$ cat src/rtl/muldiv_pkg.sv
// Shared definitions for the iterative multiply/divide unit: op encodings,
// FSM states and sizing helpers.
package muldiv_pkg;

   localparam int WIDTH_DEF = 32;

   localparam logic [1:0] OP_MULT  = 2'b00;
   localparam logic [1:0] OP_MULTU = 2'b01;
   localparam logic [1:0] OP_DIV   = 2'b10;
   localparam logic [1:0] OP_DIVU  = 2'b11;

   typedef enum logic [1:0] {
      IDLE = 2'd0,
      CALC = 2'd1,
      FIX  = 2'd2
   } state_t;

   function automatic int cnt_w(input int w);
      return $clog2(w) + 1;
   endfunction

   localparam int CNT_W = cnt_w(WIDTH_DEF);

endpackage

$ cat src/rtl/muldiv_if.sv
// Operand/result bundle between register bank, mul/div unit and write-back.
// The abort signal exists only when MUL_DIV_ABORT_EN is defined.
interface muldiv_if
   import muldiv_pkg::*;
#(
   parameter int WIDTH = WIDTH_DEF
) ();

   logic             start;
   logic [1:0]       op;
   logic [WIDTH-1:0] A;
   logic [WIDTH-1:0] B;
   logic             hi_we;
   logic             lo_we;
   logic             busy;
   logic             done;
   logic [WIDTH-1:0] hi;
   logic [WIDTH-1:0] lo;
`ifdef MUL_DIV_ABORT_EN
   logic             abort;

   modport master (output start, op, A, B, hi_we, lo_we, abort,
                   input  busy, done, hi, lo);
   modport slave  (input  start, op, A, B, hi_we, lo_we, abort,
                   output busy, done, hi, lo);
`else
   modport master (output start, op, A, B, hi_we, lo_we,
                   input  busy, done, hi, lo);
   modport slave  (input  start, op, A, B, hi_we, lo_we,
                   output busy, done, hi, lo);
`endif

endinterface

$ cat src/rtl/muldiv_step.sv
// One radix-2 iteration: shift-add multiply or restoring shift-subtract divide
// on a {upper, lower} 2*WIDTH accumulator.
module muldiv_step
   import muldiv_pkg::*;
#(
   parameter int WIDTH = WIDTH_DEF
) (
   input  logic [2*WIDTH-1:0] i_acc,
   input  logic [WIDTH-1:0]   i_operand,
   input  logic               i_is_div,
   output logic [2*WIDTH-1:0] o_acc
);

   logic [WIDTH:0] w_sum;
   logic [WIDTH:0] w_rem_sh;
   logic [WIDTH:0] w_diff;

   always_comb begin
      w_sum    = {1'b0, i_acc[2*WIDTH-1:WIDTH]} + {1'b0, i_operand};
      w_rem_sh = i_acc[2*WIDTH-1:WIDTH-1];
      w_diff   = w_rem_sh - {1'b0, i_operand};
      if (i_is_div) begin
         // MSB of the (WIDTH+1)-bit difference is the borrow: restore on borrow
         if (!w_diff[WIDTH])
            o_acc = {w_diff[WIDTH-1:0], i_acc[WIDTH-2:0], 1'b1};
         else
            o_acc = {w_rem_sh[WIDTH-1:0], i_acc[WIDTH-2:0], 1'b0};
      end else if (i_acc[0]) begin
         o_acc = {w_sum, i_acc[WIDTH-1:1]};
      end else begin
         o_acc = {1'b0, i_acc[2*WIDTH-1:1]};
      end
   end

endmodule

$ cat src/rtl/muldiv_unit.sv
// Iterative MULT/MULTU/DIV/DIVU with HI/LO registers and start/busy/done handshake.
// Define MUL_DIV_ABORT_EN to enable the abort input.
module muldiv_unit
   import muldiv_pkg::*;
#(
   parameter int WIDTH = WIDTH_DEF
) (
   input  logic     clk,
   input  logic     R,
   muldiv_if.slave  bus
);

   localparam int CW = cnt_w(WIDTH);

   state_t             r_state, w_state;
   logic [CW-1:0]      r_cnt, w_cnt;
   logic [2*WIDTH-1:0] r_acc, w_acc;
   logic [WIDTH-1:0]   r_opd, w_opd;
   logic               r_is_div, w_is_div;
   logic               r_neg, w_neg;
   logic               r_sa, w_sa;
   logic [WIDTH-1:0]   r_hi, w_hi;
   logic [WIDTH-1:0]   r_lo, w_lo;
   logic               r_done, w_done;

   logic [2*WIDTH-1:0] w_step;
   logic               w_signed_op;
   logic               w_div_op;
   logic [WIDTH-1:0]   w_abs_a;
   logic [WIDTH-1:0]   w_abs_b;

   muldiv_step #(.WIDTH(WIDTH)) u_step (
      .i_acc     (r_acc),
      .i_operand (r_opd),
      .i_is_div  (r_is_div),
      .o_acc     (w_step)
   );

   assign w_signed_op = (bus.op == OP_MULT) || (bus.op == OP_DIV);
   assign w_div_op    = (bus.op == OP_DIV)  || (bus.op == OP_DIVU);
   assign w_abs_a     = (w_signed_op && bus.A[WIDTH-1]) ? -bus.A : bus.A;
   assign w_abs_b     = (w_signed_op && bus.B[WIDTH-1]) ? -bus.B : bus.B;

   always_comb begin
      w_state  = r_state;
      w_cnt    = r_cnt;
      w_acc    = r_acc;
      w_opd    = r_opd;
      w_is_div = r_is_div;
      w_neg    = r_neg;
      w_sa     = r_sa;
      w_hi     = r_hi;
      w_lo     = r_lo;
      w_done   = 1'b0;
      case (r_state)
         IDLE: begin
            if (bus.start) begin
               w_state  = CALC;
               w_cnt    = '0;
               w_is_div = w_div_op;
               w_sa     = w_signed_op && bus.A[WIDTH-1];
               w_neg    = w_signed_op && (bus.A[WIDTH-1] ^ bus.B[WIDTH-1]);
               // Multiply walks the multiplier in the low half; divide shifts the dividend out of it
               w_acc    = w_div_op ? {{WIDTH{1'b0}}, w_abs_a} : {{WIDTH{1'b0}}, w_abs_b};
               w_opd    = w_div_op ? w_abs_b : w_abs_a;
            end else begin
               if (bus.hi_we) w_hi = bus.A;
               if (bus.lo_we) w_lo = bus.A;
            end
         end
         CALC: begin
            w_acc = w_step;
            w_cnt = r_cnt + 1'b1;
            if (r_cnt == CW'(WIDTH - 1)) w_state = FIX;
         end
         FIX: begin
            w_state = IDLE;
            w_done  = 1'b1;
            if (r_is_div) begin
               w_lo = (r_opd == '0) ? '1 :
                      (r_neg ? -r_acc[WIDTH-1:0] : r_acc[WIDTH-1:0]);
               w_hi = r_sa ? -r_acc[2*WIDTH-1:WIDTH] : r_acc[2*WIDTH-1:WIDTH];
            end else begin
               {w_hi, w_lo} = r_neg ? -r_acc : r_acc;
            end
         end
         default: w_state = IDLE;
      endcase
`ifdef MUL_DIV_ABORT_EN
      if (r_state != IDLE && bus.abort) begin
         w_state = IDLE;
         w_hi    = r_hi;
         w_lo    = r_lo;
         w_done  = 1'b0;
      end
`endif
   end

   always_ff @(posedge clk) begin
      if (!R) begin
         r_state  <= IDLE;
         r_cnt    <= '0;
         r_acc    <= '0;
         r_opd    <= '0;
         r_is_div <= 1'b0;
         r_neg    <= 1'b0;
         r_sa     <= 1'b0;
         r_hi     <= '0;
         r_lo     <= '0;
         r_done   <= 1'b0;
      end else begin
         r_state  <= w_state;
         r_cnt    <= w_cnt;
         r_acc    <= w_acc;
         r_opd    <= w_opd;
         r_is_div <= w_is_div;
         r_neg    <= w_neg;
         r_sa     <= w_sa;
         r_hi     <= w_hi;
         r_lo     <= w_lo;
         r_done   <= w_done;
      end
   end

   assign bus.busy = (r_state != IDLE);
   assign bus.done = r_done;
   assign bus.hi   = r_hi;
   assign bus.lo   = r_lo;

endmodule
$ cat src/flat_wrapper.sv
// flat-port wrapper written by rule: the top's interface ports become plain ports
module muldiv_unit_flat import muldiv_pkg::*;
#(
   parameter int WIDTH = WIDTH_DEF
)
  (clk, R, bus_start, bus_op, bus_A, bus_B, bus_hi_we, bus_lo_we, bus_busy, bus_done, bus_hi, bus_lo);
  muldiv_if #(.WIDTH(WIDTH)) bus_i ();
  input  logic clk;
  input  logic R;
  input wire logic [$bits(bus_i.start)-1:0] bus_start;
  input wire logic [$bits(bus_i.op)-1:0] bus_op;
  input wire logic [$bits(bus_i.A)-1:0] bus_A;
  input wire logic [$bits(bus_i.B)-1:0] bus_B;
  input wire logic [$bits(bus_i.hi_we)-1:0] bus_hi_we;
  input wire logic [$bits(bus_i.lo_we)-1:0] bus_lo_we;
  output wire logic [$bits(bus_i.busy)-1:0] bus_busy;
  output wire logic [$bits(bus_i.done)-1:0] bus_done;
  output wire logic [$bits(bus_i.hi)-1:0] bus_hi;
  output wire logic [$bits(bus_i.lo)-1:0] bus_lo;
  assign bus_i.start = bus_start;
  assign bus_i.op = bus_op;
  assign bus_i.A = bus_A;
  assign bus_i.B = bus_B;
  assign bus_i.hi_we = bus_hi_we;
  assign bus_i.lo_we = bus_lo_we;
  assign bus_busy = bus_i.busy;
  assign bus_done = bus_i.done;
  assign bus_hi = bus_i.hi;
  assign bus_lo = bus_i.lo;
  muldiv_unit #(.WIDTH(WIDTH)) u_core (.clk(clk), .R(R), .bus(bus_i));
endmodule
$ cat config.mk
export PLATFORM = asap7
export DESIGN_NAME = muldiv_unit_flat
export DESIGN_NICKNAME = d
export VERILOG_FILES = /design/src/rtl/muldiv_pkg.sv /design/src/rtl/muldiv_if.sv /design/src/rtl/muldiv_step.sv /design/src/rtl/muldiv_unit.sv /design/src/flat_wrapper.sv
export SDC_FILE = /design/constraint.sdc
export NUM_CORES = 1
export LEC_CHECK = 0
export BUFFER_PORTS_ARGS = -buffer_cell BUFx2_ASAP7_75t_R
export CORE_MARGIN = 3
export CORE_UTILIZATION = 50
export CORNER = BC
export CTS_CLUSTER_SIZE = 28
export DETAILED_ROUTE_END_ITERATION = 7
export PLACE_DENSITY = 0.69
export REMOVE_ABC_BUFFERS = 1
export SYNTH_ARGS = -nofsm -noshare
export SYNTH_HDL_FRONTEND = slang
export SYNTH_SLANG_ARGS = --single-unit
$ cat constraint.sdc
# times in ps, capacitances in fF
create_clock -name clk -period 355 [get_ports clk]
set_input_delay 53.25 -clock clk [delete_from_list [all_inputs] [get_ports clk]]
set_output_delay 53.25 -clock clk [all_outputs]
set_load 1 [all_outputs]
After elaboration in Yosys (flattened, before gate mapping). Index checks and enable logic that the tools add are counted.

Word-level logic and storage cells: 72. Register bits after elaboration: 172.

Add/sub/neg operators: 8. Equality and inequality tests: 10. Bitwise gates (word level): 1. Multiplexer cells: 27. Reduce and logical (&&, ||, !) cells: 16.

Operators by type and width (number): 32-bit 2-to-1 mux (13); 64-bit 2-to-1 mux (5); 32-bit negation (4); 32-bit one-hot mux with 2 select lines (2); 64-bit one-hot mux with 2 select lines (1); 64-bit negation (1); 32-bit by 32-bit adder with 33-bit output (1); 33-bit by 32-bit subtractor with 33-bit output (1); 32-bit logical NOT (1); 6-bit one-hot mux with 2 select lines (1); 2-bit inequality test, second input constant (4); 6-bit by 1-bit adder with 6-bit output, second input constant (1); 2-bit equality test, second input constant (3); 6-bit by 5-bit equality test with 1-bit output, second input constant (1); 6-bit 2-to-1 mux (1); 2-bit AND reduction (3); 3-bit AND reduction (2); 2-bit nonzero test (3); 2-bit logical NOT (2); 2-bit 2-to-1 mux (2); 2-bit one-hot mux with 2 select lines (1); 1-bit logical AND (3); 2-bit by 1-bit equality test with 1-bit output, second input constant (1); 1-bit logical OR (2); other kinds (3) (3).

Depth between registers and ports, before layout. Gate-level depths: netlist (run 1).

Depth after elaboration: 7. Mapped depth: 14. Mapped depth without buffers: 12.

Hierarchy. A second synthesis (run 1) with hierarchy kept.

Cell total of the unflattened synthesis: 2562. Area total of the unflattened synthesis: 295.828 um^2.

Modules (own cells, without submodules): muldiv_unit (instances 1, area an instance 188.301 um^2, cells each 1579); muldiv_step (instances 1, area an instance 107.528 um^2, cells each 983).

Worst setup path after synthesis (run 1). Ideal clock, no wire load.

Kind: flip-flop to flip-flop. Start: register u_core.r_acc[32]. End: register u_core.r_acc[55]. Stages on the path, launching flop included: 14. Slack: 13.0 ps. Data arrival time: 331.9 ps. Path buffers: 1. Period minus slack after synthesis: 342.0 ps. Library setup time: 10.0 ps. Path through: DFFHQNx1 BUFx2 NOR2x1 FAx1 MAJx2 MAJx2 AO211x2 OA211x2 OA31x2 OA21x2 XNOR2x2 AND2x2 XNOR2x2 AO222x2.

Longest elaborated chain between the ends: 4. Elaborated cells between the ends (all ways): 6. Those cells by class: add/sub (2); mux (4).

Ends and longest elaborated chain: start, declared (line muldiv_unit.sv:17) `logic [2*WIDTH-1:0] r_acc, w_acc;`; start signal, assigned (line muldiv_unit.sv:114) `r_acc <= w_acc;`; 33-bit by 32-bit subtractor with 33-bit output / 32-bit by 32-bit adder with 33-bit output (equally long branches) (line muldiv_step.sv:21, muldiv_step.sv:19); 64-bit 2-to-1 mux, on equally long branches (line muldiv_step.sv:24, muldiv_step.sv:28); 64-bit 2-to-1 mux * (line muldiv_step.sv:22) `if (i_is_div) begin`; 64-bit one-hot mux with 2 select lines * (line muldiv_unit.sv:55) `case (r_state)`.

Mark *: on every way between the ends. The rest lies on a longest branch, timed or not. A chain may end at the register's enable or synchronous reset.

Worst setup path in the final report (run 1).
Start: register u_core.r_opd[0]. End: register u_core.r_acc[44].

Longest elaborated chain between the ends: 4. Elaborated cells between the ends (all ways): 6. Those cells by class: add/sub (2); mux (4).

Ends and longest elaborated chain: start, declared (line muldiv_unit.sv:18) `logic [WIDTH-1:0] r_opd, w_opd;`; start signal, assigned (line muldiv_unit.sv:115) `r_opd <= w_opd;`; 33-bit by 32-bit subtractor with 33-bit output / 32-bit by 32-bit adder with 33-bit output (equally long branches) (line muldiv_step.sv:21, muldiv_step.sv:19); 64-bit 2-to-1 mux, on equally long branches (line muldiv_step.sv:24, muldiv_step.sv:28); 64-bit 2-to-1 mux * (line muldiv_step.sv:22); 64-bit one-hot mux with 2 select lines * (line muldiv_unit.sv:55).

Marks and branches as above.

==> PnR_summary.wiki, run 1 <==
{| class="wikitable"
! Metric !! Value
|-
| Global-route wire length before repair || between 10 and 15 mm
|-
| Count of hold buffers inserted by post-cts repair || 0
|-
| Share of the core filled with cells in the final layout || a little under three fifths
|-
| R2r worst-path depth || 13
|-
| Number of antenna cells inserted || 0
|-
| Avg Vias per Cell || 9.00
|-
| Die area || 849 sq um
|-
| Startpoint Class || register
|-
| GR Overflow Total || 0
|-
| RD Place Congestion || 0.639
|-
| Hold path depth || 3
|-
| Floorplan die height || 29.1 um
|-
| Period utilisation layout || 97.0%
|-
| CORE AREA || ~520 sq um
|-
| Pin count of the biggest net entering global routing || 129
|-
| Buffer count from post-CTS setup fixing || 0
|-
| Clock Tree Root || BUFx8_ASAP7_75t_R
|-
| Minimum clock period || ~340 ps
|-
| Clock Skews || 6.30 ps
|-
| Buffers from clock root to sink, at most || 2
|-
| Violated checks || slew limit
|-
| Synthesized flop and latch total || approximately 170
|-
| Count of input and output buffers || 136
|-
| Gate count after technology mapping || 2255
|-
| DRC marker count from the first detailed-route iteration || 381
|-
| Cell area after technology mapping || approximately 270 sq um
|-
| Share of synthesized flip-flops with an asynchronous set or reset || 0%
|-
| Hold Startpoint || bus_A[16]
|-
| TritonCTS clock tree || built
|-
| Routed wire length per instance || 3.15 um
|-
| Design Power || roughly 0.0032 W
|-
| Vias || 22900
|-
| Max-cap viol count || 0
|-
| Fraction of layout cells with a size suffix above 1 || 49.5%
|-
| Measured slew at the worst slew-check pin || 345 ps
|-
| Chip width || slightly below 30 um
|-
| Remaining design rule violation count || 0
|-
| Portion of the post-synthesis area used by sequential elements || a little under a fifth
|-
| Category of the critical setup timing path || register to register
|-
| Arrival @ worst endpoint || 402 ps
|-
| Max rail drop VDD || between 5000 and 6000 uV
|-
| Average cell area after synthesis || 0.119 sq um
|-
| H-Tree Level Count || 4
|-
| Yosys warning count || 1
|-
| Final setup fails || 0
|-
| Max-slew headroom at the worst pin || -7.68%
|-
| Number of global-route vias before repair || a little under 20000
|-
| Count of boundary I/O pins || 137
|-
| Number of library cell types mapped by synthesis || 45
|-
| Row count || 84
|-
| Clock transition at the registers of the reported paths || 13 ps
|-
| Count of TritonRoute iterations in the first routing pass || 5
|-
| Required time worst endpoint || 413 ps
|-
| Sum of negative setup slack || 0 ps
|-
| Antenna-violating nets left || 0
|-
| All-Layer GR Usage || between 10% and 20%
|-
| Synthesis-to-finish area growth || 8.16%
|-
| Final layout net count || 2435
|-
| Synth Flop Type || DFFHQNx1_ASAP7_75t_R
|-
| Maximum operating frequency || 2910 MHz
|-
| Worst setup startpoint || u_core.r_opd[0]
|-
| Starting utilization of the core area || between 50% and 60%
|-
| Hold WC Path Type || input port to register
|-
| Pleak || 219 nW
|-
| Detailed placement HPWL || 6.20 mm
|-
| Insertion delay of the later-clocked pin in the worst-skew pair || around 64 ps
|-
| RSZ-0062 raised after global routing || no
|-
| CTS sink cnt || 172
|-
| Pwr per Cell Area || 10900 nW/um^2
|-
| Final Max Tran Viols || 32
|-
| Run status || complete, but fails checks
|-
| Capturing element type of the critical path || register
|-
| Number of buffers created by CTS || 17
|-
| R2R Setup Slk || 11 ps
|-
| Worst r2r src || u_core.r_opd[0]
|-
| Total count of hold-check failures in the final report || 0
|-
| Post-Route WL || approximately 8 mm
|-
| Worst Path Max Fanout || 9
|-
| Number of instances resized during post-cts repair || 0
|}
## metal layers
metal / up-vias / wire (um) / GRT usage [%]
M1: 8249 / - / -
M2: 12700 / 2810 / 24.1
M3: 1760 / 3830 / 21.7
M4: 185 / 1100 / 3.93
M5: 6 / 259 / 2.57
M6: 0 / 4 / 0
M7: - / 0 / 0
## Yosys cell counts (all sizes together), types with 37 or more instances
| cell type | instances | area share, % |
|---|---|---|
| DFFHQN | 172 | 19 |
| NAND2 | 150 | 4.9 |
| OR2 | 58 | 1.9 |
| OA211 | 127 | 5.5 |
| AO32 | 38 | 1.7 |
| XOR2 | 56 | 3.4 |
| MAJ | 37 | 1.8 |
| OA21 | 172 | 6.6 |
| AND4 | 51 | 1.9 |
| XNOR2 | 205 | 12 |
| AO21 | 143 | 4.7 |
| AND2 | 161 | 5.3 |
| BUF | 188 | 5.2 |
| AO22 | 98 | 4.8 |
| OR3 | 86 | 2.8 |
| OAI21 | 40 | 1.7 |
| AND3 | 89 | 2.9 |
| INV | 178 | 2.9 |
## final timing paths
path	end
worst min register to register	u_core.r_opd[7]
worst max register to register	u_core.r_acc[44]
worst min-delay path	u_core.bus.hi[16]
worst max-delay path	u_core.r_acc[44]
## kinds of logic (layout without fill, tap and decap cells)
group | Yosys count | after routing | synth area share, %
compound gates | 747 | 747 | 32.7
xor+xnor | 261 | 261 | 15.6
fa+ha+maj | 39 | 39 | 1.97
buf+inv | 366 | 485 | 8.07
flops | 172 | 172 | 18.7
simple gates | 670 | 670 | 22.9
## through the flow
stage | cell area, sq um | instances | hold slack [ps] | worst slack, ps
global placement | 282 | 2511 | 46.7 | -12.3
finish | 290 | 2542 | 21.1 | 10.8
detailed placement | 282 | 2511 | 46.4 | -12.7
global route | 290 | 2542 | 20.3 | 0.529
floorplan | 254 | 2067 | 46.5 | -151
CTS | 290 | 2542 | 18.9 | 11.6
## registers in the layout, summed over array words and instances, names as in the netlist, 2 cells and up
register	flops
u_core.r_state	2
u_core.r_opd	32
u_core.bus.hi	32
u_core.r_cnt	6
u_core.bus.lo	32
u_core.r_acc	64
## cells in the final DEF (no fill, tap or decap), types with 10 or more instances in the layout
master,netlist,layout
DFFHQNx1_ASAP7_75t_R,172,172
AND2x2_ASAP7_75t_R,161,161
NAND2x1_ASAP7_75t_R,150,150
BUFx16f_ASAP7_75t_R,0,16
OA211x2_ASAP7_75t_R,127,127
AO221x1_ASAP7_75t_R,30,30
AND3x1_ASAP7_75t_R,89,89
OR3x1_ASAP7_75t_R,85,85
AO222x2_ASAP7_75t_R,20,20
AND4x1_ASAP7_75t_R,51,51
OAI21x1_ASAP7_75t_R,40,40
AO32x1_ASAP7_75t_R,38,38
AOI211x1_ASAP7_75t_R,20,20
OR2x2_ASAP7_75t_R,58,58
BUFx6f_ASAP7_75t_R,1,10
MAJx2_ASAP7_75t_R,37,37
OR4x1_ASAP7_75t_R,14,14
AO22x1_ASAP7_75t_R,96,96
XOR2x2_ASAP7_75t_R,56,56
BUFx3_ASAP7_75t_R,4,130
XNOR2x2_ASAP7_75t_R,202,202
OA21x2_ASAP7_75t_R,172,172
AO21x1_ASAP7_75t_R,143,143
NOR2x1_ASAP7_75t_R,34,34
AOI21x1_ASAP7_75t_R,22,22
INVx1_ASAP7_75t_R,178,177
BUFx2_ASAP7_75t_R,183,137
## area by class of cell
cell class | instances | area [sq um]
inverter | 178 | 7.80
timing repair buffer | 276 | 22.7
sequential | 172 | 50.2
tap | 168 | 4.90
clock inverter | 5 | 0.408
fill | 2688 | 234
clock buffer | 26 | 7.63
multi-input combinational | 1717 | 196
## where the power goes
part	switching, W	leakage, nW	internal, W
sequential	0.0000638	28.0	0.000805
clock	0.000346	7.94	0.000625
combinational	0.000620	183	0.000691
## worst max-delay path: stages, from the launching register on
cell and delay, ps:
DFFHQNx1_ASAP7_75t_R 50, INVx1_ASAP7_75t_R 17, AND2x2_ASAP7_75t_R 21, FAx1_ASAP7_75t_R 24, MAJx2_ASAP7_75t_R 24, OA211x2_ASAP7_75t_R 21, OA21x2_ASAP7_75t_R 18, OA21x2_ASAP7_75t_R 18
OA21x2_ASAP7_75t_R 22, OR2x2_ASAP7_75t_R 28, BUFx6f_ASAP7_75t_R 20, AND3x1_ASAP7_75t_R 19, XNOR2x2_ASAP7_75t_R 25, AO222x2_ASAP7_75t_R 27
No activity file was read; power rests on OpenSTA's default activity.
==> inputs of run 2 (changes only) <==
--- a/config.mk
+++ b/config.mk
@@ -6,12 +6,13 @@
 export NUM_CORES = 1
 export LEC_CHECK = 0
 export BUFFER_PORTS_ARGS = -buffer_cell BUFx2_ASAP7_75t_R
+export CORE_ASPECT_RATIO = 0.7
 export CORE_MARGIN = 3
-export CORE_UTILIZATION = 50
+export CORE_UTILIZATION = 56
 export CORNER = BC
 export CTS_CLUSTER_SIZE = 28
 export DETAILED_ROUTE_END_ITERATION = 7
-export PLACE_DENSITY = 0.69
+export PLACE_DENSITY = 0.76
 export REMOVE_ABC_BUFFERS = 1
 export SYNTH_ARGS = -nofsm -noshare
 export SYNTH_HDL_FRONTEND = slang
==> run 2 against run 1 <==
  * Utilization is 7.4 points higher
  * The flow now finishes without violations
  * Flip-flop and latch count unchanged
  * Worst setup slack improved by 0.42 ps
  * Die area decreased by 8.1%
  * Clock power shrank 0.6%
  * Highest routed layer unchanged
==> PnR_summary.wiki, run 2 (synthesis gave the netlist of run 1 again) <==
{| class="wikitable"
! Metric !! Value
|-
| Max FFs per register || 64 (unchanged)
|-
| Run status || completed (was complete, but fails checks)
|-
| Remaining design rule violation count || 0 (unchanged)
|-
| Vias || 23500 (was 22900)
|-
| Number of instances resized during post-cts repair || 0 (unchanged)
|-
| Measured slew at the worst slew-check pin || 277 ps (was 345 ps)
|-
| Detailed placement HPWL || 6.31 mm (was 6.20 mm)
|-
| Final layout net count || 2445 (was 2435)
|-
| Maximum operating frequency || 2910 MHz (about the same)
|-
| Final setup fails || 0 (unchanged)
|-
| Kind of cell with the highest combined delay on the critical path || compound AO/OA/AOI/OAI gates (unchanged)
|-
| Avg Vias per Cell || 9.23 (was 9.00)
|-
| Row count || 66 (was 84)
|-
| Max rail drop VDD || 5920 uV (was 5370 uV)
|-
| Count of TritonRoute iterations in the first routing pass || 6 (was 5)
|-
| RD Place Congestion || 0.668 (was 0.639)
|-
| Antenna-violating nets left || 0 (unchanged)
|-
| Library cell contributing the largest single delay on the critical path || DFFHQNx1_ASAP7_75t_R (unchanged)
|-
| Buffers from clock root to sink, at most || 2 (unchanged)
|-
| Arrival @ worst endpoint || 403 ps (was 402 ps)
|-
| Most common cell after layout, fill and taps aside || XNOR2x2_ASAP7_75t_R (unchanged)
|-
| Worst Path Buf+Inv || 0 (was 2)
|-
| Count of boundary I/O pins || 137 (unchanged)
|-
| Worst Path Max Fanout || 6 (was 9)
|-
| Die area || 781 sq um (was 849 sq um)
|-
| Number of antenna cells inserted || 0 (unchanged)
|-
| Clock Skews || 8.10 ps (was 6.30 ps)
|-
| Hold WC Path Type || input port to register (unchanged)
|-
| DRC marker count from the first detailed-route iteration || 661 (was 381)
|-
| Buffer count from post-CTS setup fixing || 0 (unchanged)
|-
| Synthesis-to-finish area growth || 8.77% (was 8.16%)
|-
| Insertion delay of the later-clocked pin in the worst-skew pair || 65 ps (was 64 ps)
|-
| Starting utilization of the core area || 57.6% (was 51.1%)
|-
| Count of input and output buffers || 136 (unchanged)
|-
| CTS sink cnt || 172 (unchanged)
|-
| Total count of hold-check failures in the final report || 0 (unchanged)
|-
| Cells along the critical path || NOR2x1, FAx1, MAJx2, MAJx2, AO211x2, OA211x2, OA31x2, OA21x2, XNOR2x2, AND2x2, XNOR2x2, AO222x2 (was INVx1, AND2x2, FAx1, MAJx2, OA211x2, OA21x2, OA21x2, OA21x2, OR2x2, BUFx6f, AND3x1, XNOR2x2, AO222x2)
|-
| Post-route setup slack || 11.2 ps (was 10.8 ps)
|-
| Count of hold buffers inserted by post-cts repair || 0 (unchanged)
|-
| RSZ-0062 raised after global routing || no (unchanged)
|-
| Pleak || 219 nW (about the same)
|-
| Largest register by flop count || u_core.r_acc (unchanged)
|-
| CORE AREA || 465 sq um (was 524 sq um)
|-
| Area of combinational cells with multiple inputs || 196 sq um (unchanged)
|-
| Minimum clock period || 344 ps (about the same)
|-
| Number of global-route vias before repair || 19700 (was 19600)
|-
| GR Overflow Total || 0 (unchanged)
|-
| Global-route wire length before repair || 11.8 mm (was 11.7 mm)
|-
| Chip width || 32.1 um (was 29.1 um)
|-
| Clock transition at the registers of the reported paths || 15 ps (was 13 ps)
|-
| All-Layer GR Usage || 12.0% (was 10.8%)
|-
| Capturing element type of the critical path || register (unchanged)
|-
| Filler Cell Count || 2453 (was 2688)
|-
| Max-cap viol count || 0 (unchanged)
|-
| Commonest non-fill, non-tap cells in the layout || XNOR2x2_ASAP7_75t_R, INVx1_ASAP7_75t_R, OA21x2_ASAP7_75t_R, DFFHQNx1_ASAP7_75t_R, AND2x2_ASAP7_75t_R (unchanged)
|-
| Category of the critical setup timing path || register to register (unchanged)
|-
| Max-slew headroom at the worst pin || 13.5% (was -7.68%)
|-
| Post-Route WL || 8.20 mm (was 8.00 mm)
|-
| Floorplan die height || 24.3 um (was 29.1 um)
|-
| Sequential cell area in the final layout || 50.2 sq um (unchanged)
|-
| Startpoint Class || register (unchanged)
|-
| Clock Tree Root || BUFx8_ASAP7_75t_R (unchanged)
|-
| TritonCTS clock tree || built (unchanged)
|-
| Fraction of layout cells with a size suffix above 1 || 49.7% (was 49.5%)
|-
| Final Max Tran Viols || 0 (was 32)
|-
| Period utilisation layout || 96.8% (was 97.0%)
|-
| H-Tree Level Count || 4 (unchanged)
|-
| Maximum cell stage delay along the critical path || 55 ps (was 50 ps)
|-
| Pwr per Cell Area || 10800 nW/um^2 (was 10900 nW/um^2)
|-
| Sum of negative setup slack || 0 ps (unchanged)
|-
| Pre-CTS worst setup slack || -15.0 ps (was -12.7 ps)
|-
| Required time worst endpoint || 414 ps (was 413 ps)
|-
| Pin count of the biggest net entering global routing || 103 (was 129)
|-
| Routed wire length per instance || 3.21 um (was 3.15 um)
|-
| Number of buffers created by CTS || 17 (unchanged)
|}
-- run 2: changes by cell type in the layout (fill, tap and decap cells not counted), sizes merged --
cell,change
BUF,+4
CKINVDC,+6
INV,+1
-- run 2: metrics by stage --
stage | std cells | instance area, sq um | utilization [%] | power, W | hold slack [ps]
after CTS | 2551 | 291 | 62.7 | 0.00313 | 17.7
final | 2551 | 291 | 62.7 | 0.00316 | 21.6
after global routing | 2551 | 291 | 62.7 | 0.00321 | 19.8
after global placement | 2519 | 282 | 60.7 | 0.00217 | 47.7
after floorplan | 2067 | 254 | - | 0.00192 | 46.5
after detailed placement | 2519 | 282 | 60.7 | 0.00219 | 50.7
-- run 2: path summary, 6_finish.rpt --
kind,from,endpoint,cells past startpoint,slack (ps)
max reg2reg,u_core.r_acc[32],u_core.r_acc[55],12,11
max,u_core.r_acc[32],u_core.r_acc[55],12,11
min reg2reg,u_core.r_cnt[4],u_core.r_cnt[4],2,51
min,bus_A[21],u_core.bus.lo[21],3,22
-- run 2: report_power, final --
part	internal [W]	switching [W]	leakage, nW	total [W]
Combinational	0.000691	0.000639	183	0.00133
Sequential	0.000804	0.0000600	28.0	0.000864
Clock	0.000560	0.000406	7.84	0.000965
Total	0.00205	0.00110	219	0.00316
-- run 2: worst register-to-register path, delay by kind of cell, from the launching register on --
family                   cells  stage delay, ps
XOR/XNOR                     2              49
flip-flops                   1              55
AO/OA/AOI/OAI                5             133
AND/OR/NAND/NOR              2              31
adder cells (fa/ha/maj)      3              72
-- run 2: final cells by class --
cell class | instances | area share, %
Clock buffer | 20 | 2.20
Tap cell | 166 | 1.66
Clock inverter | 12 | 0.936
Timing Repair Buffer | 286 | 8.01
Sequential cell | 172 | 17.2
Inverter | 178 | 2.68
Multi-Input combinational cell | 1717 | 67.3
-- run 2: metal layers --
layer	vias up	GRT usage (%)	wire, um
M1	8270	-	-
M2	12600	28.7	2890
M3	2394	22.1	3590
M4	244	4.81	1430
M5	21	2.65	249
M6	0	0.124	26
M7	-	0	0
==> inputs of run 3 (changes only) <==
--- a/config.mk
+++ b/config.mk
@@ -5,14 +5,15 @@
 export SDC_FILE = /design/constraint.sdc
 export NUM_CORES = 1
 export LEC_CHECK = 0
+export ABC_AREA = 1
 export BUFFER_PORTS_ARGS = -buffer_cell BUFx2_ASAP7_75t_R
 export CORE_ASPECT_RATIO = 0.7
 export CORE_MARGIN = 3
-export CORE_UTILIZATION = 56
+export CORE_UTILIZATION = 57
 export CORNER = BC
 export CTS_CLUSTER_SIZE = 28
 export DETAILED_ROUTE_END_ITERATION = 7
-export PLACE_DENSITY = 0.76
+export PLACE_DENSITY = 0.77
 export REMOVE_ABC_BUFFERS = 1
 export SYNTH_ARGS = -nofsm -noshare
 export SYNTH_HDL_FRONTEND = slang
==> run 3 against run 2 <==
  * Wire length grew 20%
  * Critical path type unchanged
  * Sequential power grew 6.0%
  * Cell count grew 26%
==> PnR_summary.wiki, run 3 <==
{| class="wikitable"
! Metric !! Value
|-
| Global-route wire length before repair || 14.2 mm (was 11.8 mm)
|-
| Hold Startpoint || bus_A[27] (was bus_A[21])
|-
| M4 routed wirelength || 2.05 mm (was 1.43 mm)
|-
| Kind of cell with the highest combined delay on the critical path || simple AND/OR/NAND/NOR gates (was compound AO/OA/AOI/OAI gates)
|-
| Maximum operating frequency || 3140 MHz (was 2910 MHz)
|-
| Max rail drop VDD || 6730 uV (was 5920 uV)
|-
| Cells along the critical path || BUFx3, NAND2x2, NAND2x2, NOR2x2, NAND2x2, NOR2x2, INVx1, NOR2x1, OAI21x1, NAND3x1, NAND2x2, BUFx3, NAND2x1, AOI21x1, OAI21x1 (was NOR2x1, FAx1, MAJx2, MAJx2, AO211x2, OA211x2, OA31x2, OA21x2, XNOR2x2, AND2x2, XNOR2x2, AO222x2)
|-
| Synth Flop Type || DFFHQNx1_ASAP7_75t_R (unchanged)
|-
| Antenna-violating nets left || 0 (unchanged)
|-
| R2r worst-path depth || 15 (was 12)
|-
| M4 demand-to-capacity share in global routing || 7.53% (was 4.81%)
|-
| Reg-to-Reg End || u_core.r_acc[53] (was u_core.r_acc[55])
|-
| Clock transition at the registers of the reported paths || 16 ps (was 15 ps)
|-
| Cells taking the most area after synthesis || DFFHQNx1_ASAP7_75t_R, AOI21x1_ASAP7_75t_R, NAND2x1_ASAP7_75t_R (was DFFHQNx1_ASAP7_75t_R, XNOR2x2_ASAP7_75t_R, OA21x2_ASAP7_75t_R)
|-
| Final Max Tran Viols || 0 (unchanged)
|-
| Pin count of the biggest net entering global routing || 72 (was 103)
|-
| Yosys warning count || 1 (unchanged)
|-
| Most instantiated library cell after synthesis || INVx1_ASAP7_75t_R (was XNOR2x2_ASAP7_75t_R)
|-
| Count of TritonRoute iterations in the first routing pass || 4 (was 6)
|-
| Hold WC Path Type || input port to register (unchanged)
|-
| Cell area after technology mapping || 321 sq um (was 268 sq um)
|-
| Count of input and output buffers || 136 (unchanged)
|-
| Hold_ws || 19.6 ps (was 21.6 ps)
|-
| TritonCTS clock tree || built (unchanged)
|-
| RD Place Congestion || 0.683 (was 0.668)
|-
| H-Tree Level Count || 4 (unchanged)
|-
| Number of instances resized during post-cts repair || 0 (unchanged)
|-
| Share of the synthesized area in the top cell type || 15.6% (was 18.7%)
|-
| Maximum cell stage delay along the critical path || 45 ps (was 55 ps)
|-
| Library cell contributing the largest single delay on the critical path || DFFHQNx1_ASAP7_75t_R (unchanged)
|-
| Minimum clock period || 318 ps (was 344 ps)
|-
| Measured slew at the worst slew-check pin || 235 ps (was 277 ps)
|-
| Required time worst endpoint || 402 ps (was 414 ps)
|-
| Post-Route WL || 9.80 mm (was 8.20 mm)
|-
| Clock Skews || 9.94 ps (was 8.10 ps)
|-
| Share of synthesized flip-flops with an asynchronous set or reset || 0% (unchanged)
|-
| GR Overflow Total || 0 (unchanged)
|-
| Commonest cells in the netlist || INVx1_ASAP7_75t_R, AOI21x1_ASAP7_75t_R, NAND2x1_ASAP7_75t_R (was XNOR2x2_ASAP7_75t_R, BUFx2_ASAP7_75t_R, INVx1_ASAP7_75t_R)
|-
| Largest register by flop count || u_core.r_acc (unchanged)
|-
| Period utilisation layout || 89.6% (was 96.8%)
|-
| Global-route M2 utilization || 30.3% (was 28.7%)
|-
| Synthesis-to-finish area growth || 4.65% (was 8.77%)
|-
| Category of the critical setup timing path || register to register (unchanged)
|-
| CORE AREA || 550 sq um (was 465 sq um)
|-
| RSZ-0062 raised after global routing || no (unchanged)
|-
| Floorplan die height || 25.9 um (was 24.3 um)
|-
| Arrival @ worst endpoint || 365 ps (was 403 ps)
|-
| Share of the core filled with cells in the final layout || 61.1% (was 62.7%)
|-
| Commonest non-fill, non-tap cells in the layout || INVx1_ASAP7_75t_R, AOI21x1_ASAP7_75t_R, NAND2x1_ASAP7_75t_R (was XNOR2x2_ASAP7_75t_R, INVx1_ASAP7_75t_R, OA21x2_ASAP7_75t_R, DFFHQNx1_ASAP7_75t_R, AND2x2_ASAP7_75t_R)
|-
| Number of library cell types mapped by synthesis || 44 (was 45)
|-
| All-Layer GR Usage || 12.7% (was 12.0%)
|-
| Most common cell after layout, fill and taps aside || INVx1_ASAP7_75t_R (was XNOR2x2_ASAP7_75t_R)
|-
| Number of antenna cells inserted || 0 (unchanged)
|-
| Wire length on M2 || 3.39 mm (was 2.89 mm)
|-
| Worst Path Buf+Inv || 3 (was 0)
|-
| Post-Place Cell Area || 328 sq um (was 282 sq um)
|-
| Final layout net count || 3093 (was 2445)
|-
| Insertion delay of the later-clocked pin in the worst-skew pair || 67 ps (was 65 ps)
|-
| M3 wire length || 4.08 mm (was 3.59 mm)
|-
| Starting utilization of the core area || 58.3% (was 57.6%)
|-
| Startpoint Class || register (unchanged)
|-
| Pleak || 227 nW (was 219 nW)
|-
| Total count of hold-check failures in the final report || 0 (unchanged)
|-
| Average cell area after synthesis || 0.108 sq um (was 0.119 sq um)
|-
| Buffer count from post-CTS setup fixing || 0 (unchanged)
|-
| Worst Path Max Fanout || 12 (was 6)
|-
| Buffers from clock root to sink, at most || 2 (unchanged)
|-
| Number of global-route vias before repair || 23700 (was 19700)
|-
| Design Power || 0.00408 W (was 0.00316 W)
|-
| Max FFs per register || 64 (unchanged)
|-
| Crit path top cell by count || NAND2x2_ASAP7_75t_R
|-
| CTS sink cnt || 172 (unchanged)
|-
| Remaining design rule violation count || 0 (unchanged)
|-
| Final standard cell area without fillers || 336 sq um (was 291 sq um)
|-
| Sum of negative setup slack || 0 ps (unchanged)
|-
| Vias || 27200 (was 23500)
|-
| Synthesized flop and latch total || 172 (unchanged)
|-
| Max-cap viol count || 0 (unchanged)
|-
| Row count || 72 (was 66)
|-
| Run status || completed (unchanged)
|-
| Count of hold buffers inserted by post-cts repair || 0 (unchanged)
|-
| Worst r2r src || u_core.r_acc[56] (was u_core.r_acc[32])
|-
| Capturing element type of the critical path || register (unchanged)
|-
| R2R Setup Slk || 37 ps (was 11 ps)
|-
| M3 demand-to-capacity share in global routing || 22.1% (about the same)
|-
| Leading area contributor after synthesis || DFFHQNx1_ASAP7_75t_R (unchanged)
|-
| Final setup fails || 0 (unchanged)
|-
| Count of boundary I/O pins || 137 (unchanged)
|-
| Gate count after technology mapping || 2960 (was 2255)
|-
| Hold path depth || 4 (was 3)
|-
| Avg Vias per Cell || 8.45 (was 9.23)
|-
| Portion of the post-synthesis area used by sequential elements || 15.6% (was 18.7%)
|-
| Routed wire length per instance || 3.05 um (was 3.21 um)
|-
| Detailed placement HPWL || 8.08 mm (was 6.31 mm)
|-
| Pwr per Cell Area || 12200 nW/um^2 (was 10800 nW/um^2)
|-
| Number of buffers created by CTS || 17 (unchanged)
|-
| Die area || 888 sq um (was 781 sq um)
|-
| Global routing's busiest layer || M2 (unchanged)
|-
| Hold endpoint || u_core.r_opd[27] (was u_core.bus.lo[21])
|-
| Fraction of layout cells with a size suffix above 1 || 28.7% (was 49.7%)
|-
| Clock Tree Root || BUFx8_ASAP7_75t_R (unchanged)
|-
| Max-slew headroom at the worst pin || 26.5% (was 13.5%)
|-
| Chip width || 34.4 um (was 32.1 um)
|-
| DRC marker count from the first detailed-route iteration || 456 (was 661)
|}
run 3: cell count changes after synthesis, sizes merged, moves of 144 or more:
cell / before / now
AOI21: 22 / 348
NOR2: 34 / 281
INV: 178 / 390
NAND2: 150 / 335
XNOR2: 205 / 45
AO21: 143 / 296
OAI21: 40 / 184
run 3: worst min-delay path: stages:
cell and delay (ps):
BUFx2_ASAP7_75t_R 13, AOI21x1_ASAP7_75t_R 9, OAI21x1_ASAP7_75t_R 11, AOI21x1_ASAP7_75t_R 8
run 3: routing by layer:
metal | vias to the layer above | share of wire, %
M1 | 9791 | -
M2 | 14400 | 35
M3 | 2736 | 42
M4 | 213 | 21
M5 | 25 | 2.3
M6 | 0 | 0.51
M7 | - | 0
run 3: worst max path at each step:
stage / from / end / slack (ps) / depth (start not counted)
after floorplan: u_core.r_state[0] / u_core.bus.lo[0] / -282 / 7
after global placement: bus_A[0] / u_core.r_acc[24] / 51 / 12
after detailed placement: bus_A[0] / u_core.r_acc[24] / 47 / 12
after CTS: u_core.r_opd[25] / u_core.r_acc[55] / 43 / 15
after global routing: u_core.r_acc[56] / u_core.r_acc[33] / 28 / 15
final: u_core.r_acc[56] / u_core.r_acc[53] / 37 / 15
run 3: area by class of cell:
type	count	area (sq um)
clock buffers	19	5.50
clock inverters	13	2.16
fillers	2925	214
repair buffers	232	18.7
flip-flops and latches	172	50.2
multi-input cells	2207	237
inverters	390	17.5
well taps	181	5.28
run 3: power by group:
part	internal, W	switching (W)	leakage, nW
Clock	0.000470	0.000381	6.54
Sequential	0.000820	0.0000959	28.0
Combinational	0.000950	0.00136	192
run 3: cells by family after synthesis:
logic type	count (synthesis)	share of synthesized area, %
compound gates	1063	35.7
simple gates	944	28.1
buf+inv	581	10.7
xor+xnor	188	9.40
flops	172	15.6
fa+ha+maj	12	0.536
run 3: through the flow:
step           setup WS [ps]  instances
2_1_floorplan           -282       2769
3_3_place_gp            51.2       3182
3_5_place_dp            47.2       3182
4_1_cts                 43.4       3214
5_1_grt                 28.4       3214
6_report                36.9       3214
